<file path="src/rtl/piezo_decode_pkg.sv">
// Shared types and constants for the piezo tone decoder: note/tune encodings,
// nominal note periods, the reference tune sequences and the tune matcher.
package piezo_pkg;

    typedef enum logic [1:0] {G6 = 2'd0, C7 = 2'd1, E7 = 2'd2, G7 = 2'd3} note_t;
    typedef enum logic [1:0] {UNKNOWN = 2'd0, STEER = 2'd1, FAST = 2'd2, BATT = 2'd3} tune_t;
    typedef enum logic [1:0] {ST_IDLE = 2'd0, ST_FIRST = 2'd1, ST_TONE = 2'd2} dec_state_t;

    localparam int G6_PER_NOM = 31888;
    localparam int C7_PER_NOM = 23889;
    localparam int E7_PER_NOM = 18961;
    localparam int G7_PER_NOM = 15944;
    localparam int FAST_DIV   = 1000;

    // Tune buffer: entry 0 is the first note heard.
    typedef logic [5:0][1:0] tune_buf_t;
    localparam logic [2:0] TUNE_MAX = 3'd6;

    localparam tune_buf_t        STEER_SEQ = {G7, E7, G7, E7, C7, G6};
    localparam tune_buf_t        BATT_SEQ  = {G6, C7, E7, G7, E7, G7};
    localparam logic [2:0][1:0]  FAST_SEQ  = {E7, C7, G6};

    function automatic int per_tol(input int nom);
        int t;
        t = nom / 16;
        return (t > 1) ? t : 1;
    endfunction

    function automatic tune_t tune_match(input tune_buf_t seq, input logic [2:0] cnt,
                                         input logic ovf);
        tune_t res;
        res = UNKNOWN;
        if (ovf) begin
            res = UNKNOWN;
        end else if ((cnt == 3'd3) && (seq[2:0] == FAST_SEQ)) begin
            res = FAST;
        end else if ((cnt == 3'd6) && (seq == STEER_SEQ)) begin
            res = STEER;
        end else if ((cnt == 3'd6) && (seq == BATT_SEQ)) begin
            res = BATT;
        end else begin
            res = UNKNOWN;
        end
        return res;
    endfunction

endpackage

</file>
<file path="src/rtl/piezo_decode_if.sv">
// Result bus of the piezo tone decoder towards the test harness / status logic.
interface piezo_decode_if;
    logic        note_vld;
    logic [1:0]  note_id;
    logic [25:0] note_len;
    logic        tune_vld;
    logic [1:0]  tune_id;
    logic        bad_per;

    modport master (output note_vld, note_id, note_len, tune_vld, tune_id, bad_per);
    modport slave  (input  note_vld, note_id, note_len, tune_vld, tune_id, bad_per);
endinterface

</file>
<file path="src/rtl/piezo_per_meas.sv">
// Period front end: synchronizes piezo, measures rise-to-rise periods,
// classifies them against the note windows and flags silence.
module piezo_per_meas
    import piezo_pkg::*;
#(
    parameter int G6_PER  = G6_PER_NOM,
    parameter int C7_PER  = C7_PER_NOM,
    parameter int E7_PER  = E7_PER_NOM,
    parameter int G7_PER  = G7_PER_NOM,
    parameter int SIL_LEN = 2 * G6_PER_NOM
) (
    input  logic        clk,
    input  logic        rst_n,
    input  logic        piezo,
    output logic        per_vld,
    output note_t       per_note,
    output logic        per_unk,
    output logic [15:0] per_cnt,
    output logic        silence
);

    localparam logic [15:0] G6_LO = 16'(G6_PER - per_tol(G6_PER));
    localparam logic [15:0] G6_HI = 16'(G6_PER + per_tol(G6_PER));
    localparam logic [15:0] C7_LO = 16'(C7_PER - per_tol(C7_PER));
    localparam logic [15:0] C7_HI = 16'(C7_PER + per_tol(C7_PER));
    localparam logic [15:0] E7_LO = 16'(E7_PER - per_tol(E7_PER));
    localparam logic [15:0] E7_HI = 16'(E7_PER + per_tol(E7_PER));
    localparam logic [15:0] G7_LO = 16'(G7_PER - per_tol(G7_PER));
    localparam logic [15:0] G7_HI = 16'(G7_PER + per_tol(G7_PER));
    localparam logic [15:0] SIL_CNT = 16'(SIL_LEN);

    logic        sync1_q, sync1_d, sync2_q, sync2_d, prev_q, prev_d;
    logic [15:0] cnt_q, cnt_d;
    logic        rise_s;

    assign rise_s  = sync2_q & ~prev_q;
    assign per_vld = rise_s;
    assign per_cnt = cnt_q;
    assign silence = ~rise_s & (cnt_q == SIL_CNT);

    // Next-state for synchronizer chain and saturating period counter.
    always_comb begin
        sync1_d = piezo;
        sync2_d = sync1_q;
        prev_d  = sync2_q;
        if (rise_s) begin
            cnt_d = 16'd1;
        end else if (cnt_q != 16'hFFFF) begin
            cnt_d = cnt_q + 16'd1;
        end else begin
            cnt_d = cnt_q;
        end
    end

    // Window classifier; windows are disjoint so the order does not matter.
    always_comb begin
        per_note = G6;
        per_unk  = 1'b0;
        if ((cnt_q >= G6_LO) && (cnt_q <= G6_HI)) begin
            per_note = G6;
        end else if ((cnt_q >= C7_LO) && (cnt_q <= C7_HI)) begin
            per_note = C7;
        end else if ((cnt_q >= E7_LO) && (cnt_q <= E7_HI)) begin
            per_note = E7;
        end else if ((cnt_q >= G7_LO) && (cnt_q <= G7_HI)) begin
            per_note = G7;
        end else begin
            per_unk = 1'b1;
        end
    end

    // Front-end registers.
    always_ff @(posedge clk or negedge rst_n) begin
        if (!rst_n) begin
            sync1_q <= 1'b0;
            sync2_q <= 1'b0;
            prev_q  <= 1'b0;
            cnt_q   <= 16'd0;
        end else begin
            sync1_q <= sync1_d;
            sync2_q <= sync2_d;
            prev_q  <= prev_d;
            cnt_q   <= cnt_d;
        end
    end

endmodule

</file>
<file path="src/rtl/piezo_decode.sv">
// Piezo tone decoder top: groups classified periods into notes, reports each
// note with its length and matches the note sequence against known tunes at silence.
module piezo_decode
    import piezo_pkg::*;
#(
    parameter bit fast_sim = 1'b0,
    parameter int G6_PER   = fast_sim ? (G6_PER_NOM / FAST_DIV) : G6_PER_NOM,
    parameter int C7_PER   = fast_sim ? (C7_PER_NOM / FAST_DIV) : C7_PER_NOM,
    parameter int E7_PER   = fast_sim ? (E7_PER_NOM / FAST_DIV) : E7_PER_NOM,
    parameter int G7_PER   = fast_sim ? (G7_PER_NOM / FAST_DIV) : G7_PER_NOM,
    parameter int SIL_LEN  = 2 * G6_PER
) (
    input  logic           clk,
    input  logic           rst_n,
    input  logic           piezo,
    piezo_decode_if.master bus
);

    localparam logic [25:0] LEN_MAX = {26{1'b1}};

    logic        per_vld_s, per_unk_s, silence_s;
    note_t       per_note_s;
    logic [15:0] per_cnt_s;

    piezo_per_meas #(
        .G6_PER (G6_PER), .C7_PER (C7_PER), .E7_PER (E7_PER),
        .G7_PER (G7_PER), .SIL_LEN(SIL_LEN)
    ) u_meas (
        .clk(clk), .rst_n(rst_n), .piezo(piezo),
        .per_vld(per_vld_s), .per_note(per_note_s), .per_unk(per_unk_s),
        .per_cnt(per_cnt_s), .silence(silence_s)
    );

    dec_state_t  state_q, state_d;
    note_t       cur_note_q, cur_note_d, note_id_q, note_id_d;
    logic [25:0] acc_q, acc_d, note_len_q, note_len_d, acc_add_s;
    logic [26:0] sum_s;
    tune_buf_t   buf_q, buf_d;
    logic [2:0]  buf_cnt_q, buf_cnt_d;
    logic        ovf_q, ovf_d, eval_q, eval_d, emit_s;
    logic        note_vld_q, note_vld_d, tune_vld_q, tune_vld_d, bad_per_q, bad_per_d;
    tune_t       tune_id_q, tune_id_d;

    assign sum_s     = {1'b0, acc_q} + {11'd0, per_cnt_s};
    assign acc_add_s = sum_s[26] ? LEN_MAX : sum_s[25:0];

    // Decoder next state: note grouping, emission into the tune buffer, tune evaluation.
    always_comb begin
        state_d    = state_q;
        cur_note_d = cur_note_q;
        acc_d      = acc_q;
        buf_d      = buf_q;
        buf_cnt_d  = buf_cnt_q;
        ovf_d      = ovf_q;
        eval_d     = 1'b0;
        emit_s     = 1'b0;
        note_vld_d = 1'b0;
        note_id_d  = note_id_q;
        note_len_d = note_len_q;
        tune_vld_d = 1'b0;
        tune_id_d  = tune_id_q;
        bad_per_d  = 1'b0;

        case (state_q)
            ST_IDLE: begin
                if (per_vld_s) state_d = ST_FIRST;
                else           state_d = ST_IDLE;
            end
            ST_FIRST: begin
                if (silence_s) begin
                    state_d = ST_IDLE;
                    eval_d  = 1'b1;
                end else if (per_vld_s && per_unk_s) begin
                    bad_per_d = 1'b1;
                end else if (per_vld_s) begin
                    state_d    = ST_TONE;
                    cur_note_d = per_note_s;
                    acc_d      = {10'd0, per_cnt_s};
                end else begin
                    state_d = ST_FIRST;
                end
            end
            ST_TONE: begin
                if (silence_s) begin
                    emit_s  = 1'b1;
                    state_d = ST_IDLE;
                    eval_d  = 1'b1;
                end else if (per_vld_s && per_unk_s) begin
                    emit_s    = 1'b1;
                    bad_per_d = 1'b1;
                    state_d   = ST_FIRST;
                end else if (per_vld_s && (per_note_s == cur_note_q)) begin
                    acc_d = acc_add_s;
                end else if (per_vld_s) begin
                    // The closing edge of the old note opens the new one: no cycle lost.
                    emit_s     = 1'b1;
                    cur_note_d = per_note_s;
                    acc_d      = {10'd0, per_cnt_s};
                end else begin
                    state_d = ST_TONE;
                end
            end
            default: begin
                state_d = ST_IDLE;
            end
        endcase

        if (emit_s) begin
            note_vld_d = 1'b1;
            note_id_d  = cur_note_q;
            note_len_d = acc_q;
            if (buf_cnt_q < TUNE_MAX) begin
                buf_d[buf_cnt_q] = cur_note_q;
                buf_cnt_d        = buf_cnt_q + 3'd1;
            end else begin
                ovf_d = 1'b1;
            end
        end else begin
            note_vld_d = 1'b0;
        end

        if (eval_q) begin
            if ((buf_cnt_q != 3'd0) || ovf_q) begin
                tune_vld_d = 1'b1;
                tune_id_d  = tune_match(buf_q, buf_cnt_q, ovf_q);
            end else begin
                tune_vld_d = 1'b0;
            end
            buf_cnt_d = 3'd0;
            ovf_d     = 1'b0;
        end else begin
            tune_vld_d = 1'b0;
        end
    end

    // Decoder state and registered outputs.
    always_ff @(posedge clk or negedge rst_n) begin
        if (!rst_n) begin
            state_q    <= ST_IDLE;
            cur_note_q <= G6;
            acc_q      <= 26'd0;
            buf_q      <= 12'd0;
            buf_cnt_q  <= 3'd0;
            ovf_q      <= 1'b0;
            eval_q     <= 1'b0;
            note_vld_q <= 1'b0;
            note_id_q  <= G6;
            note_len_q <= 26'd0;
            tune_vld_q <= 1'b0;
            tune_id_q  <= UNKNOWN;
            bad_per_q  <= 1'b0;
        end else begin
            state_q    <= state_d;
            cur_note_q <= cur_note_d;
            acc_q      <= acc_d;
            buf_q      <= buf_d;
            buf_cnt_q  <= buf_cnt_d;
            ovf_q      <= ovf_d;
            eval_q     <= eval_d;
            note_vld_q <= note_vld_d;
            note_id_q  <= note_id_d;
            note_len_q <= note_len_d;
            tune_vld_q <= tune_vld_d;
            tune_id_q  <= tune_id_d;
            bad_per_q  <= bad_per_d;
        end
    end

    assign bus.note_vld = note_vld_q;
    assign bus.note_id  = note_id_q;
    assign bus.note_len = note_len_q;
    assign bus.tune_vld = tune_vld_q;
    assign bus.tune_id  = tune_id_q;
    assign bus.bad_per  = bad_per_q;

endmodule
</file>
<file path="src/flat_wrapper.sv">
// flat-port wrapper written by rule: the top's interface ports become plain ports
module piezo_decode_flat import piezo_pkg::*;
#(
    parameter bit fast_sim = 1'b0,
    parameter int G6_PER   = fast_sim ? (G6_PER_NOM / FAST_DIV) : G6_PER_NOM,
    parameter int C7_PER   = fast_sim ? (C7_PER_NOM / FAST_DIV) : C7_PER_NOM,
    parameter int E7_PER   = fast_sim ? (E7_PER_NOM / FAST_DIV) : E7_PER_NOM,
    parameter int G7_PER   = fast_sim ? (G7_PER_NOM / FAST_DIV) : G7_PER_NOM,
    parameter int SIL_LEN  = 2 * G6_PER
)
  (clk, rst_n, piezo, bus_note_vld, bus_note_id, bus_note_len, bus_tune_vld, bus_tune_id, bus_bad_per);
  piezo_decode_if bus_i ();
  input  logic clk;
  input  logic rst_n;
  input  logic piezo;
  output wire logic [$bits(bus_i.note_vld)-1:0] bus_note_vld;
  output wire logic [$bits(bus_i.note_id)-1:0] bus_note_id;
  output wire logic [$bits(bus_i.note_len)-1:0] bus_note_len;
  output wire logic [$bits(bus_i.tune_vld)-1:0] bus_tune_vld;
  output wire logic [$bits(bus_i.tune_id)-1:0] bus_tune_id;
  output wire logic [$bits(bus_i.bad_per)-1:0] bus_bad_per;
  assign bus_note_vld = bus_i.note_vld;
  assign bus_note_id = bus_i.note_id;
  assign bus_note_len = bus_i.note_len;
  assign bus_tune_vld = bus_i.tune_vld;
  assign bus_tune_id = bus_i.tune_id;
  assign bus_bad_per = bus_i.bad_per;
  piezo_decode #(.fast_sim(fast_sim), .G6_PER(G6_PER), .C7_PER(C7_PER), .E7_PER(E7_PER), .G7_PER(G7_PER), .SIL_LEN(SIL_LEN)) u_core (.clk(clk), .rst_n(rst_n), .piezo(piezo), .bus(bus_i));
endmodule
</file>
<file path="config.mk">
export PLATFORM = asap7
export DESIGN_NAME = piezo_decode_flat
export DESIGN_NICKNAME = d
export VERILOG_FILES = /design/src/rtl/piezo_decode_pkg.sv /design/src/rtl/piezo_decode_if.sv /design/src/rtl/piezo_per_meas.sv /design/src/rtl/piezo_decode.sv /design/src/flat_wrapper.sv
export SDC_FILE = /design/constraint.sdc
export NUM_CORES = 1
export LEC_CHECK = 0
export ABC_AREA = 0
export BUFFER_PORTS_ARGS = -buffer_cell BUFx4_ASAP7_75t_R
export CORE_UTILIZATION = 62
export CORNER = BC
export DETAILED_ROUTE_END_ITERATION = 7
export GPL_TIMING_DRIVEN = 0
export PLACE_DENSITY = 0.86
export SETUP_SLACK_MARGIN = 50.0
export SYNTH_ARGS = -nofsm -noshare
export SYNTH_HDL_FRONTEND = slang
export SYNTH_HIERARCHICAL = 1
export SYNTH_MINIMUM_KEEP_SIZE = 0
export SYNTH_SLANG_ARGS = --single-unit
</file>
<file path="constraint.sdc">
# times in ps, capacitances in fF
create_clock -name clk -period 500 [get_ports clk]
set_input_delay 50 -clock clk [delete_from_list [all_inputs] [get_ports clk]]
set_output_delay 50 -clock clk [all_outputs]
set_load 0.5 [all_outputs]
</file>
# Word level (Yosys, flattened, before mapping)
# Index checks and enable logic that the tools add are counted.
# op_classes
addsub	3
n_lt_le_gt_ge	11
n_eq_ne	19
muxes	60
n_bitwise	4
n_reduce_logical	25
# op_table
cell	n
26-bit two-way mux	7
26-bit case mux with 2 select lines	1
16-bit by 15-bit greater-or-equal comparator with 1-bit output, second input constant	3
16-bit by 15-bit <= comparator with 1-bit output, second input constant	3
2-bit two-way mux	22
16-bit two-way mux	2
26-bit by 16-bit adder with 27-bit output	1
1-bit two-way mux	21
16-bit by 1-bit adder with 16-bit output, second input constant	1
16-bit == test, second input constant	1
16-bit by 14-bit greater-or-equal comparator with 1-bit output, second input constant	1
16-bit <= comparator, second input constant	1
16-bit inequality test, second input constant	1
12-bit bitwise mux	1
12-bit == test, second input constant	1
12-bit by 9-bit == test with 1-bit output, second input constant	1
1-bit logical AND	10
2-bit inequality test, second input constant	5
3-bit two-way mux	3
2-bit AND reduction	4
2-bit nonzero test	4
2-bit demux with 3-bit select	1
6-bit == test, second input constant	1
2-bit case mux with 3 select lines	1
other kinds (23)	25
# totals
regBits	99
in_bits	3
out_inout_bits	33

# Logic depth before layout (Yosys ltp)
# Gate-level depths: netlist (run 1).
# depth
depth_word	14
depth_mapped	16

# Hierarchy
# The synthesis (run 1) kept the hierarchy.
# modules_own_cells
module	n_inst	cells_each	area_each_um2
piezo_decode	1	539	73.512
piezo_per_meas	1	179	22.730

# Worst setup path after synthesis (run 1)
# Ideal clock, no wire load.
# synth_timing
path_kind	register to register
startpoint	reg u_core.u_meas.cnt_q[14], in the netlist u_core/u_meas/per_cnt[14]
endpoint	reg u_core/buf_q[0] in the netlist's numbering
setup_time_ps	14.7
arrival_time_ps	353.1
setup_slack_ps	132.2
path_stages_with_launch	16
path_buffers	2
period_less_slack_ps	367.8
path_cell_list	DFFASRHQNx1 BUFx2 INVx1 NAND2x1 OR5x1 OR4x1 AO32x1 NAND2x1 XOR2x2 NAND2x1 OA21x2 OAI21x1 INVx1 BUFx2 NAND2x1 OA21x2
# synth_between
elab_chain_cells	13
elab_cells_between_ends	30
cone_classes	order compare (8); eq/ne (2); mux (12); bitwise (1); reduce/logical (7)
# synth_lines
item	line	text
from (decl)	piezo_per_meas.sv:33	logic [15:0] cnt_q, cnt_d;
from (signal assigned)	piezo_per_meas.sv:83	cnt_q <= cnt_d;
16-bit by 14-bit greater-or-equal comparator with 1-bit output / 16-bit by 15-bit <= comparator with 1-bit output (equally long branches)	piezo_per_meas.sv:65	end else if ((cnt_q >= G7_LO) && (cnt_q <= G7_HI)) begin
1-bit logical AND	piezo_per_meas.sv:65	
2-bit two-way mux	piezo_per_meas.sv:65	
2-bit two-way mux	piezo_per_meas.sv:63	end else if ((cnt_q >= E7_LO) && (cnt_q <= E7_HI)) begin
2-bit two-way mux	piezo_per_meas.sv:61	end else if ((cnt_q >= C7_LO) && (cnt_q <= C7_HI)) begin
2-bit two-way mux (*)	piezo_per_meas.sv:59	if ((cnt_q >= G6_LO) && (cnt_q <= G6_HI)) begin
net u_core.per_note_s[0]	piezo_decode.sv:22	note_t per_note_s;
2-bit == test (*)	piezo_decode.sv:92	end else if (per_vld_s && (per_note_s == cur_note_q)) begin
1-bit logical AND (*)	piezo_decode.sv:92	
1-bit two-way mux (*)	piezo_decode.sv:92	
1-bit two-way mux (*)	piezo_decode.sv:88	end else if (per_vld_s && per_unk_s) begin
1-bit two-way mux (*)	piezo_decode.sv:84	if (silence_s) begin
1-bit two-way mux (*)	piezo_decode.sv:64	case (state_q)
2-bit AND reduction (no line) (*)	n/a	
to (signal assigned)	piezo_decode.sv:156	buf_q <= buf_d;
to (decl)	piezo_decode.sv:38	tune_buf_t buf_q, buf_d;
# Mark *: on every way through the listed nets, which the timed path passes. The rest lies on a longest branch.
# A chain may end at the register's enable or synchronous reset.

# Worst setup path in the final report (run 1)
# Ends and elaborated chain as after synthesis.

==> results of run 1 <==
[synth_stat cells (all sizes together) (18+ instances only)]
master       n  area [µm²]
INV        110        4.81
OR2         22        2.10
OA21        70        7.14
XNOR2       25        4.07
OA211       21        2.45
AND3        27        2.38
DFFASRHQN   99        37.5
AO21        59        5.23
AND2        29        2.60
BUF         36        3.34
OR3         18        1.84
NAND2       69        6.04
[worst max-delay path: stages, from the launching register on]
cell and delay (ps):
DFFASRHQNx1 41, BUFx2 24, INVx1 31, NAND2x1 15
OR5x1 34, OR4x1 26, AO32x1 27, NAND2x1 17
XOR2x2 30, NAND2x1 7, OA21x2 17, OAI21x1 19
INVx1 30, BUFx2 36, NAND2x1 23, OA21x2 20
[layout make-up]
type	instances	area [µm²]
tap	90	2.62
sequential	99	37.5
multi-input combinational	471	50.5
buffer	36	3.34
fill	784	42.0
clock buffer	11	1.22
clock inverter	5	0.933
tie	99	4.33
timing repair buffer	36	3.65
inverter	110	4.81
[worst max path at each step]
| stage | start | to | slack, ps | cells after the start |
|---|---|---|---|---|
| 2_1_floorplan | u_core/u_meas/per_cnt[14]$_DFFE_PN0P_ | u_core/buf_q[0]$_DFFE_PN0P_ | 132 | 15 |
| 3_3_place_gp | u_core/u_meas/per_cnt[14]$_DFFE_PN0P_ | u_core/buf_q[1]$_DFFE_PN0P_ | 99 | 15 |
| 3_5_place_dp | u_core/u_meas/per_cnt[14]$_DFFE_PN0P_ | u_core/buf_q[0]$_DFFE_PN0P_ | 96 | 15 |
| 4_1_cts | u_core/u_meas/per_cnt[14]$_DFFE_PN0P_ | u_core/buf_q[0]$_DFFE_PN0P_ | 91 | 15 |
| 5_1_grt | u_core/u_meas/per_cnt[14]$_DFFE_PN0P_ | u_core/buf_q[0]$_DFFE_PN0P_ | 75 | 15 |
| 6_report | u_core/u_meas/per_cnt[14]$_DFFE_PN0P_ | u_core/buf_q[0]$_DFFE_PN0P_ | 86 | 15 |
[power breakdown]
group          leakage (nW)  internal [W]  switching (W)
Clock                  1.36     0.0000678       0.000109
Sequential             10.2      0.000186     0.00000608
Combinational          55.7     0.0000653      0.0000744
[flip-flops by register name, summed over array words and instances, names as in the netlist, 2 cells and up]
register,cells
u_core/bus.note_id,2
u_core/buf_cnt_q,3
u_core/bus.note_len,26
u_core/state_q,2
u_core/cur_note_q,2
u_core/bus.tune_id,2
u_core/u_meas/per_cnt,16
u_core/acc_q,26
u_core/buf_q,12
[routing by layer]
metal | GRT usage | vias to the layer above
M1 | - | 2630
M2 | 0.230 | 3856
M3 | 0.245 | 473
M4 | 0.0317 | 56
M5 | 0.0297 | 0
M6 | 0 | 0
M7 | 0 | -
[cell usage in the layout (no fill, tap or decap), types with 10 or more instances in the layout]
| cell | synthesis | routed |
|---|---|---|
| OAI21x1 | 12 | 12 |
| OR3x1 | 12 | 12 |
| AO21x1 | 54 | 54 |
| TIEHIx1 | 2 | 99 |
| DFFASRHQNx1 | 99 | 99 |
| OR4x1 | 13 | 13 |
| OA21x2 | 70 | 70 |
| BUFx4 | 0 | 44 |
| OA211x2 | 21 | 21 |
| XNOR2x2 | 21 | 21 |
| AND4x1 | 13 | 13 |
| BUFx2 | 27 | 29 |
| INVx1 | 110 | 110 |
| AO32x1 | 10 | 10 |
| AND2x2 | 28 | 28 |
| XOR2x2 | 12 | 12 |
| OR2x2 | 16 | 16 |
| NAND2x1 | 69 | 69 |
| AND3x1 | 26 | 26 |
[per-stage QoR]
stage | std cells | instance area [µm²]
2_1_floorplan | 815 | 100
3_3_place_gp | 940 | 107
3_5_place_dp | 940 | 107
4_1_cts | 957 | 109
5_1_grt | 957 | 109
6_report | 957 | 109
[cells by family after synthesis]
logic type | after synthesis
XOR/XNOR | 37
flip-flops | 99
AO/OA/AOI/OAI | 203
AND/OR/NAND/NOR | 223
buffers and inverters | 146
other | 2
adder cells (fa/ha/maj) | 8
==> key figures, run 1 <==
Logic synthesis
  • Syn Std Cell Area: 96.2 µm²
  • #FFs+latches synth: 99
  • Mapped Cells: slightly above 700
  • Post-synthesis simple-gate area fraction: 0.222
  • XOR/XNOR share of the synthesized area: 0.0623
  • Post-synthesis sequential area ratio: 0.390
  • Synth Flop Type: DFFASRHQNx1
  • Syn Area/Cell: ~0.13 µm²
  • Yosys warning count: 34
  • Largest family of logic cells by synthesized area: compound AO/OA/AOI/OAI gates
  • Distinct cell type count after synthesis: 48
  • Ys async rst share: 1.00
  • Compound-cell area share of the yosys netlist: 0.229
  • Adder-Cell Fraction of Synth Area: 0.0117

Finish
  • Core Util, Final: 0.722
  • Share of cells above drive strength 1: 0.346
  • ANT cells: 0
  • Nets: 866
  • Area grow syn2layout: 13.2%

Floorplanning
  • Site Rows: 45
  • Die height: approximately 14 µm
  • Die area: approximately 210 µm²
  • Starting density of the core: 0.638
  • IO Pins: 36
  • Total core area: approximately 150 µm²
  • Die W: between 10 and 15 µm

Setup path
  • Reg2Reg Setup Slack: roughly 86 ps
  • Worst setup EP type: register
  • FF-to-FF path depth: 15
  • CP Max Fanout: 10
  • WP data arrival: 452 ps
  • CP Launch Type: register
  • Req. time, crit path: ~540 ps
  • Worst reg2reg path startpoint: u_core/u_meas/per_cnt[14]$_DFFE_PN0P_
  • R2R Path End: u_core/buf_q[0]$_DFFE_PN0P_
  • Critical path class: register to register

Route
  • M4 routed wirelength: ~180 µm
  • Vias: 7,015
  • DRC viols: 0
  • DR vias/cell: between 7 and 8
  • Detail Route Antenna Nets: 0
  • Routed wire per std cell: 1.95 µm
  • DR top layer: M5
  • M2 WL: ~620 µm
  • Routed wl M3: between 1000 and 1500 µm
  • Router iterations before antenna repair: 4
  • Iter 0 DRT Violations: about 180
  • Post-Route WL: about 1900 µm

STA
  • Slew @ Worst Pin: about 190 ps
  • Fin worst setup slack: around 86 ps
  • Max Fclk: about 2400 MHz
  • Skew final: between 3 and 4 ps
  • Minimum clock period: 414 ps
  • Setup tns final: 0 ps
  • Hold slack: between 10 and 15 ps
  • Final period utilization: 0.828
  • Count of final hold-check violations: 0
  • RSZ-0062 raised after global routing: false
  • Slew headroom: 0.414
  • Finish-stage setup viols: 0
  • Max-slew violations: 0

Placement
  • Routability congestion estimate: slightly above 0.6
  • Dpl ws: roughly 96 ps
  • Port bufs: 35
  • DP HPWL: about 1400 µm

Clocking
  • Clk buf depth: 2
  • Cts hold-fix bufs: 1
  • Clock latency on the worst-skew pair: 51 ps
  • # resized after CTS: 0
  • Reg clk slew, reported paths: about 22 ps
  • Clk sinks: approximately 100
  • Clk root buf: BUFx4
  • CTS H-Tree Depth: 3
  • CTS Buf Count: 9
  • CTS tree: built
  • Post-CTS setup buffers: 0

Hold path
  • Hold path endpoint: u_core/u_meas/sync1_q$_DFF_PN0_
  • Min-delay src: piezo
  • Worst hold stages: 2
  • Hold crit path type: input port to register

Run status
  • Outcome: finished clean

GRT
  • Grt total ovfl: 0
  • Pin count of the biggest net entering global routing: 100
  • Vias in the first global route: roughly 6.6k
  • First-pass GRT wire length: 3060 µm
  • Total track usage: 0.110

Run
  • MaxCap Viol Count: 0

Power and ir drop
  • Pwr/cell area: roughly 4700 nW/µm²
  • P_leak: 67.3 nW
  • Worst vdd ir: around 0.0032 V
  • Total power draw: between 0.0005 and 0.0006 W
Power figures use the tool's default switching activity.
==> run 2, diff against run 1 <==
--- a/config.mk
+++ b/config.mk
@@ -5,13 +5,13 @@
 export SDC_FILE = /design/constraint.sdc
 export NUM_CORES = 1
 export LEC_CHECK = 0
-export ABC_AREA = 0
+export ABC_AREA = 1
 export BUFFER_PORTS_ARGS = -buffer_cell BUFx4_ASAP7_75t_R
-export CORE_UTILIZATION = 62
+export CORE_UTILIZATION = 63
 export CORNER = BC
 export DETAILED_ROUTE_END_ITERATION = 7
 export GPL_TIMING_DRIVEN = 0
-export PLACE_DENSITY = 0.86
+export PLACE_DENSITY = 0.87
 export SETUP_SLACK_MARGIN = 50.0
 export SYNTH_ARGS = -nofsm -noshare
 export SYNTH_HDL_FRONTEND = slang
==> constraint.sdc (replaced) <==
# times in ps, capacitances in fF
create_clock -name clk -period 429 [get_ports clk]
set_input_delay 42.9 -clock clk [delete_from_list [all_inputs] [get_ports clk]]
set_output_delay 42.9 -clock clk [all_outputs]
set_load 0.5 [all_outputs]
==> run 2 against run 1 <==
Against the previous run: cell count rose by 25%; critical endpoint is now u_core/bus.note_len[7]$_DFFE_PN0P_; clock skew is 0.81 ps higher; highest routed layer unchanged; die area up 17%; via count is 18% higher; combinational power rose to 3.2 times the previous value.
==> key figures, run 2 <==
STA
  • Slew headroom: 0.398 (was 0.414)
  • RSZ-0062 raised after global routing: false (unchanged)
  • Slew @ Worst Pin: 193 ps (was 187 ps)
  • Setup tns final: 0 ps (unchanged)
  • Skew final: 4.40 ps (was 3.59 ps)
  • Fin worst setup slack: 64.2 ps (was 85.8 ps)
  • Max-slew violations: 0 (unchanged)
  • Final period utilization: 0.850 (was 0.828)
  • Hold slack: 4.68 ps (was 12.4 ps)
  • Minimum clock period: 365 ps (was 414 ps)
  • Max Fclk: 2740 MHz (was 2410 MHz)
  • Finish-stage setup viols: 0 (unchanged)
  • Count of final hold-check violations: 0 (unchanged)

Power and ir drop
  • P_leak: 74.5 nW (was 67.3 nW)
  • Pwr/cell area: 7690 nW/µm² (was 4670 nW/µm²)
  • Worst vdd ir: 0.00282 V (was 0.00323 V)

Route
  • Iter 0 DRT Violations: 220 (was 175)
  • M2 WL: 840 µm (was 616 µm)
  • M4 routed wirelength: 186 µm (was 179 µm)
  • DR top layer: M5 (unchanged)
  • Routed wire per std cell: 1.82 µm (was 1.95 µm)
  • DRC viols: 0 (unchanged)
  • Router iterations before antenna repair: 4 (unchanged)
  • Post-Route WL: 2180 µm (was 1860 µm)
  • Vias: 8,252 (was 7,015)
  • DR vias/cell: 6.88 (was 7.33)
  • Detail Route Antenna Nets: 0 (unchanged)
  • Routed wl M3: 1120 µm (was 1010 µm)

Setup path
  • Critical path class: register to register (unchanged)
  • Reg2Reg Setup Slack: 64 ps (was 86 ps)
  • Worst setup EP type: register (unchanged)
  • Worst reg2reg path startpoint: u_core/u_meas/per_cnt[12]$_DFFE_PN0P_ (was u_core/u_meas/per_cnt[14]$_DFFE_PN0P_)
  • CP Max Fanout: 10 (unchanged)
  • CP Launch Type: register (unchanged)
  • R2R Path End: u_core/bus.note_len[7]$_DFFE_PN0P_ (was u_core/buf_q[0]$_DFFE_PN0P_)
  • FF-to-FF path depth: 15 (unchanged)
  • Req. time, crit path: 467 ps (was 538 ps)
  • WP data arrival: 403 ps (was 452 ps)

GRT
  • Vias in the first global route: 7,450 (was 6,615)
  • Total track usage: 0.111 (was 0.110)
  • Pin count of the biggest net entering global routing: 100 (unchanged)
  • Grt total ovfl: 0 (unchanged)
  • First-pass GRT wire length: 3570 µm (was 3060 µm)

Finish
  • Seq. cell area: 37.5 µm² (unchanged)
  • Commonest non-fill, non-tap cell in the layout: INVx1 (unchanged)
  • Area grow syn2layout: 11.1% (was 13.2%)
  • Leading cell types in the layout, fill and taps excluded: 146 x INVx1, 120 x NOR2x1, 107 x NAND2x1, 99 x DFFASRHQNx1, 99 x TIEHIx1 (was 110 x INVx1, 99 x DFFASRHQNx1, 99 x TIEHIx1, 70 x OA21x2, 69 x NAND2x1)
  • Share of cells above drive strength 1: 0.226 (was 0.346)
  • Fillers: 971 (was 784)
  • ANT cells: 0 (unchanged)
  • Multi-input logic area: 68.5 µm² (was 50.5 µm²)
  • Nets: 1,099 (was 866)

Clocking
  • Clk sinks: 99 (unchanged)
  • CTS Buf Count: 9 (unchanged)
  • CTS tree: built (unchanged)
  • Clk root buf: BUFx4 (unchanged)
  • Clock latency on the worst-skew pair: 51 ps (about the same)
  • Reg clk slew, reported paths: 24 ps (was 22 ps)
  • Clk buf depth: 2 (unchanged)
  • CTS H-Tree Depth: 3 (unchanged)

Logic synthesis
  • Synth Flop Type: DFFASRHQNx1 (unchanged)
  • #FFs+latches synth: 99 (unchanged)
  • Share of the synthesized area in the top cell type: 0.320 (was 0.390)
  • Yosys warning count: 34 (unchanged)
  • Area leader, netlist: DFFASRHQNx1 (unchanged)
  • Syn Area/Cell: 0.124 µm² (was 0.134 µm²)
  • Syn Std Cell Area: 117 µm² (was 96.2 µm²)
  • Mapped Cells: 948 (was 718)
  • Most common cell in the netlist: INVx1 (unchanged)
  • Distinct cell type count after synthesis: 39 (was 48)
  • Synth cell count leaders: 146 x INVx1, 120 x NOR2x1, 107 x NAND2x1 (was 110 x INVx1, 99 x DFFASRHQNx1, 70 x OA21x2)
  • Synth top area cells: DFFASRHQNx1 32%, NOR2x1 9.0%, OAI21x1 9.0%, NAND2x1 8.0%, INVx1 5.5% (was DFFASRHQNx1 39%, OA21x2 7.4%, NAND2x1 6.3%, INVx1 5.0%, AO21x1 4.9%)
  • Post-synthesis sequential area ratio: 0.320 (was 0.390)
  • Ys async rst share: 1.00 (unchanged)

Hold path
  • Hold path endpoint: u_core/u_meas/sync1_q$_DFF_PN0_ (unchanged)
  • Hold crit path type: input port to register (unchanged)
  • Worst hold stages: 2 (unchanged)
  • Min-delay src: piezo (unchanged)

Floorplanning
  • Starting density of the core: 0.640 (was 0.638)
  • Die W: 15.6 µm (was 14.5 µm)
  • Site Rows: 50 (was 45)
  • Total core area: 183 µm² (was 151 µm²)
  • IO Pins: 36 (unchanged)
  • Die area: 244 µm² (was 209 µm²)
  • Die height: 15.6 µm (was 14.5 µm)

Placement
  • Routability congestion estimate: 0.576 (was 0.620)
  • Port bufs: 35 (unchanged)
  • Dpl ws: 55.3 ps (was 96.3 ps)
  • DP HPWL: 1720 µm (was 1410 µm)

Run
  • MaxCap Viol Count: 0 (unchanged)

Run status
  • Outcome: finished clean (unchanged)
run 2: cell types whose count changed in the layout (fill, tap and decap cells not counted), moves of 11 or more:
cell     delta
AO21x1     +15
NOR2x1    +111
XOR2x2     +23
BUFx3      +12
AOI21x1    +44
OR2x2      -15
NOR2x2     +13
INVx1      +36
OAI21x1    +78
NAND2x1    +38
OA21x2     -56
INVx2      +11
run 2: timing repair:
action | in CTS | in global routing
hold buffers | 1 | 0
endpoints found under the setup margin | 1 | 20
hold endpoints to repair | 1 | 0
resized for setup | 0 | 1
setup buffers | 1 | 2
run 2: layout make-up:
cell class                      instances  area share
Inverter                              161      0.0563
Timing Repair Buffer                   39      0.0300
Clock buffer                           12      0.0115
Tap cell                              100      0.0224
Sequential cell                        99       0.289
Tie cell                               99      0.0333
Buffer                                 39      0.0286
Multi-Input combinational cell        647       0.526
Clock inverter                          4     0.00291
run 2: worst max-delay path: stages, from the launching register on:
cell and delay, ps:
DFFASRHQNx1 58, NAND2x1 35, NOR2x2 21, NAND2x1 19, NOR3x1 13, OAI21x1 17
OAI21x1 20, NOR2x2 9, INVx1 9, OA21x2 19, INVx1 10, NAND2x1 8
NAND2x1 27, BUFx3 29, BUFx2 29, AO21x1 19
run 2: kinds of logic after synthesis:
logic type / count (synthesis) / synth area share
other: 2 / 0.000747
AND/OR/NAND/NOR: 343 / 0.282
AO/OA/AOI/OAI: 253 / 0.232
flip-flops: 99 / 0.320
XOR/XNOR: 50 / 0.0688
buffers and inverters: 200 / 0.0941
adder cells (fa/ha/maj): 1 / 0.00174
run 2: metal layers:
| metal | GRT usage | vias to the layer above |
|---|---|---|
| M5 | 0.0223 | 0 |
| M6 | 0 | 0 |
| M1 | - | 3191 |
| M3 | 0.235 | 448 |
| M2 | 0.270 | 4580 |
| M4 | 0.0145 | 33 |
| M7 | 0 | - |
run 2: worst max path at each step:
stage	from	end	slack [ps]	cells after the start
after CTS	u_core/u_meas/per_cnt[5]$_DFFE_PN0P_	u_core/bus.note_len[4]$_DFFE_PN0P_	55	16
after floorplan	u_core/u_meas/per_cnt[8]$_DFFE_PN0P_	u_core/bus.note_len[17]$_DFFE_PN0P_	95	16
after global placement	u_core/u_meas/per_cnt[8]$_DFFE_PN0P_	u_core/bus.note_len[9]$_DFFE_PN0P_	58	16
after detailed placement	u_core/u_meas/per_cnt[8]$_DFFE_PN0P_	u_core/bus.note_len[7]$_DFFE_PN0P_	55	16
final	u_core/u_meas/per_cnt[12]$_DFFE_PN0P_	u_core/bus.note_len[7]$_DFFE_PN0P_	64	15
after global routing	u_core/u_meas/per_cnt[5]$_DFFE_PN0P_	u_core/bus.note_len[3]$_DFFE_PN0P_	51	16
run 2: per-stage QoR:
step	std cells	power (W)	util	cell area [µm²]
global route	1200	0.00103	0.711	130
CTS	1198	0.00100	0.710	130
floorplan	1045	0.000713	-	121
detailed placement	1180	0.000784	0.699	128
finish	1200	0.00100	0.711	130
global placement	1180	0.000778	0.699	128
run 2: power by group:
part | internal (W) | total, W | switching (W)
logic | 0.000200 | 0.000453 | 0.000253
registers | 0.000278 | 0.000326 | 0.0000479
clock network | 0.0000941 | 0.000222 | 0.000128
==> run 3, diff against run 2 <==
--- a/config.mk
+++ b/config.mk
@@ -7,11 +7,12 @@
 export LEC_CHECK = 0
 export ABC_AREA = 1
 export BUFFER_PORTS_ARGS = -buffer_cell BUFx4_ASAP7_75t_R
-export CORE_UTILIZATION = 63
+export CORE_UTILIZATION = 64
 export CORNER = BC
+export CTS_BUF_LIST = BUFx4_ASAP7_75t_R
 export DETAILED_ROUTE_END_ITERATION = 7
 export GPL_TIMING_DRIVEN = 0
-export PLACE_DENSITY = 0.87
+export PLACE_DENSITY = 0.88
 export SETUP_SLACK_MARGIN = 50.0
 export SYNTH_ARGS = -nofsm -noshare
 export SYNTH_HDL_FRONTEND = slang
==> run 3 against run 2 <==
Against the previous run: clock-buffer cell count is 3 lower; flip-flop and latch count unchanged; register-to-register slack improved by 2 ps; critical path depth is 1 higher; sequential power hardly changed; wire length shrank 1.5%; first-iteration DRC count is 19% lower; non-clock buffer count down 1; critical path type unchanged; critical endpoint is now u_core/acc_q[5]$_DFFE_PN0P_.
==> key figures, run 3 (synthesized netlist as in run 2, its figures left out) <==
Power and ir drop
  • Clock network fraction of total power: 0.197 (was 0.222)
  • Internal: 0.000540 W (was 0.000572 W)
  • P_leak: 74.2 nW (was 74.5 nW)
  • Sw frac: 0.445 (was 0.429)
  • Worst vdd ir: 0.00243 V (was 0.00282 V)
  • Combinational Power Share: 0.467 (was 0.452)
  • Sw power: 0.000433 W (was 0.000429 W)
  • Pwr/cell area: 7500 nW/µm² (was 7690 nW/µm²)
  • Seq pwr share: 0.335 (was 0.326)

Clocking
  • CTS Buf Count: 9 (unchanged)
  • Clk root buf: BUFx4 (unchanged)
  • CTS tree: built (unchanged)
  • Reg clk slew, reported paths: 23 ps (was 24 ps)
  • CTS H-Tree Depth: 3 (unchanged)
  • Clk buf depth: 2 (unchanged)
  • Clk sinks: 99 (unchanged)
  • Clock latency on the worst-skew pair: 51 ps (about the same)

Finish
  • Seq. cell area: 37.5 µm² (unchanged)
  • Leading cell types in the layout, fill and taps excluded: 146 x INVx1, 120 x NOR2x1, 106 x NAND2x1, 99 x DFFASRHQNx1, 99 x TIEHIx1 (was 146 x INVx1, 120 x NOR2x1, 107 x NAND2x1, 99 x DFFASRHQNx1, 99 x TIEHIx1)
  • Share of cells above drive strength 1: 0.227 (was 0.226)
  • Multi-input logic area: 68.5 µm² (about the same)
  • Area grow syn2layout: 10.8% (was 11.1%)
  • Non-filler cells, final: 1,197 (was 1,200)
  • ANT cells: 0 (unchanged)
  • Nets: 1,098 (was 1,099)
  • Fillers: 953 (was 971)
  • Commonest non-fill, non-tap cell in the layout: INVx1 (unchanged)

Run
  • MaxCap Viol Count: 0 (unchanged)

STA
  • Count of final hold-check violations: 0 (unchanged)
  • Max-slew violations: 0 (unchanged)
  • Skew final: 4.38 ps (was 4.40 ps)
  • Minimum clock period: 363 ps (was 365 ps)
  • Final period utilization: 0.845 (was 0.850)
  • Hold slack: 4.74 ps (was 4.68 ps)
  • Max Fclk: 2760 MHz (was 2740 MHz)
  • Slew headroom: 0.211 (was 0.398)
  • Setup tns final: 0 ps (unchanged)
  • Slew @ Worst Pin: 252 ps (was 193 ps)
  • RSZ-0062 raised after global routing: false (unchanged)
  • Finish-stage setup viols: 0 (unchanged)

Floorplanning
  • Site Rows: 49 (was 50)
  • Die area: 241 µm² (was 244 µm²)
  • IO Pins: 36 (unchanged)
  • Starting density of the core: 0.656 (was 0.640)
  • Die height: 15.5 µm (was 15.6 µm)
  • Total core area: 179 µm² (was 183 µm²)
  • Die W: 15.5 µm (was 15.6 µm)

Placement
  • Port bufs: 35 (unchanged)
  • Inst Count DP: 1,178 (was 1,180)
  • Routability congestion estimate: 0.584 (was 0.576)
  • DP HPWL: 1710 µm (was 1720 µm)

Setup path
  • WP data arrival: 400 ps (was 403 ps)
  • R2R Path End: u_core/acc_q[5]$_DFFE_PN0P_ (was u_core/bus.note_len[7]$_DFFE_PN0P_)
  • Origin of the worst setup path: u_core/u_meas/per_cnt[5]$_DFFE_PN0P_ (was u_core/u_meas/per_cnt[12]$_DFFE_PN0P_)
  • Worst reg2reg path startpoint: u_core/u_meas/per_cnt[5]$_DFFE_PN0P_ (was u_core/u_meas/per_cnt[12]$_DFFE_PN0P_)
  • CP cell instances: INVx2 > NAND2x1 > NOR2x1 > NAND2x1 > NOR3x1 > OAI21x1 > OAI21x1 > NOR2x2 > INVx1 > OA21x2 > INVx1 > NOR2x1 > BUFx2 > AND2x2 > BUFx2 > OAI21x1 (was NAND2x1 > NOR2x2 > NAND2x1 > NOR3x1 > OAI21x1 > OAI21x1 > NOR2x2 > INVx1 > OA21x2 > INVx1 > NAND2x1 > NAND2x1 > BUFx3 > BUFx2 > AO21x1)
  • Req. time, crit path: 466 ps (was 467 ps)
  • Reg2Reg Setup Slack: 66 ps (was 64 ps)
  • Worst path max stage delay: 55 ps (was 58 ps)
  • CP Launch Type: register (unchanged)
  • Worst setup EP type: register (unchanged)
  • Slowest cell on the critical path: DFFASRHQNx1 (unchanged)
  • CP Max Fanout: 10 (unchanged)
  • CP dominant cell by count: OAI21x1 (was NAND2x1)
  • Critical path class: register to register (unchanged)
  • FF-to-FF path depth: 16 (was 15)

Route
  • Detail Route Antenna Nets: 0 (unchanged)
  • Iter 0 DRT Violations: 179 (was 220)
  • DR vias/cell: 6.85 (was 6.88)
  • Post-Route WL: 2150 µm (was 2180 µm)
  • Vias: 8,204 (was 8,252)
  • Routed wire per std cell: 1.80 µm (was 1.82 µm)
  • Router iterations before antenna repair: 4 (unchanged)
  • DRC viols: 0 (unchanged)

GRT
  • Pin count of the biggest net entering global routing: 100 (unchanged)
  • Vias in the first global route: 7,519 (was 7,450)
  • Total track usage: 0.112 (was 0.111)
  • First-pass GRT wire length: 3600 µm (was 3570 µm)
  • Grt total ovfl: 0 (unchanged)

Run status
  • Outcome: finished clean (unchanged)

Hold path
  • Hold path endpoint: u_core/u_meas/sync1_q$_DFF_PN0_ (unchanged)
  • Hold crit path type: input port to register (unchanged)
  • Min-delay src: piezo (unchanged)
  • Worst hold stages: 2 (unchanged)
-- run 3: cell count changes in the layout (fill, tap and decap cells not counted), sizes merged --
cell  previous run  this run
BUF             90        86
INV            165       168
-- run 3: per-stage QoR --
stage | util | power [W] | area (µm²) | setup slack (ps)
after CTS | 0.725 | 0.000972 | 129 | 52.2
after detailed placement | 0.715 | 0.000785 | 128 | 57.3
after global placement | 0.715 | 0.000778 | 128 | 57.6
after global routing | 0.726 | 0.00101 | 130 | 52.9
final | 0.726 | 0.000973 | 130 | 66.3
after floorplan | - | 0.000713 | 121 | 95.5
-- run 3: critical path, delay by kind of cell, from the launching register on --
kind | cells | cell delay [ps]
and+or+nand+nor | 7 | 114
buffers and inverters | 5 | 100
AOI/OAI and AO/OA | 4 | 71
DFF | 1 | 55
-- run 3: layout make-up --
| type | count | share of cell area |
|---|---|---|
| Buffer | 39 | 0.0287 |
| Clock buffer | 9 | 0.00708 |
| Clock inverter | 7 | 0.00495 |
| Inverter | 161 | 0.0564 |
| Multi-Input combinational cell | 647 | 0.528 |
| Sequential cell | 99 | 0.289 |
| Tap cell | 98 | 0.0220 |
| Tie cell | 99 | 0.0334 |
| Timing Repair Buffer | 38 | 0.0299 |
-- run 3: worst max-delay path by stage --
stage / depth (start not counted) / endpoint
2_1_floorplan: 16 / u_core/bus.note_len[17]$_DFFE_PN0P_
3_3_place_gp: 16 / u_core/bus.note_len[9]$_DFFE_PN0P_
3_5_place_dp: 16 / u_core/bus.note_len[7]$_DFFE_PN0P_
4_1_cts: 16 / u_core/bus.note_len[7]$_DFFE_PN0P_
5_1_grt: 16 / u_core/acc_q[5]$_DFFE_PN0P_
6_report: 16 / u_core/acc_q[5]$_DFFE_PN0P_
-- run 3: power by group through the flow --
stage | Combinational [W] | Clock [W] | Sequential, W
6_report | 0.000455 | 0.000192 | 0.000326
5_1_grt | 0.000474 | 0.000204 | 0.000329
4_1_cts | 0.000453 | 0.000194 | 0.000326
3_5_place_dp | 0.000451 | 0 | 0.000334
3_3_place_gp | 0.000446 | 0 | 0.000332
2_1_floorplan | 0.000384 | 0 | 0.000328
-- run 3: metal layers --
layer / wire (µm) / GRT usage / vias up
M1: - / - / 3188
M2: 814 / 0.276 / 4484
M3: 1090 / 0.231 / 500
M4: 207 / 0.0161 / 32
M5: 35 / 0.0245 / 0
M6: 0 / 0 / 0
M7: 0 / 0 / -
-- run 3: what timing repair did --
item,CTS,global route
endpoints found under the hold margin,1,0
setup endpoints to repair,0,20
gates resized for setup,0,2
hold buffers,1,0
setup buffers,0,2
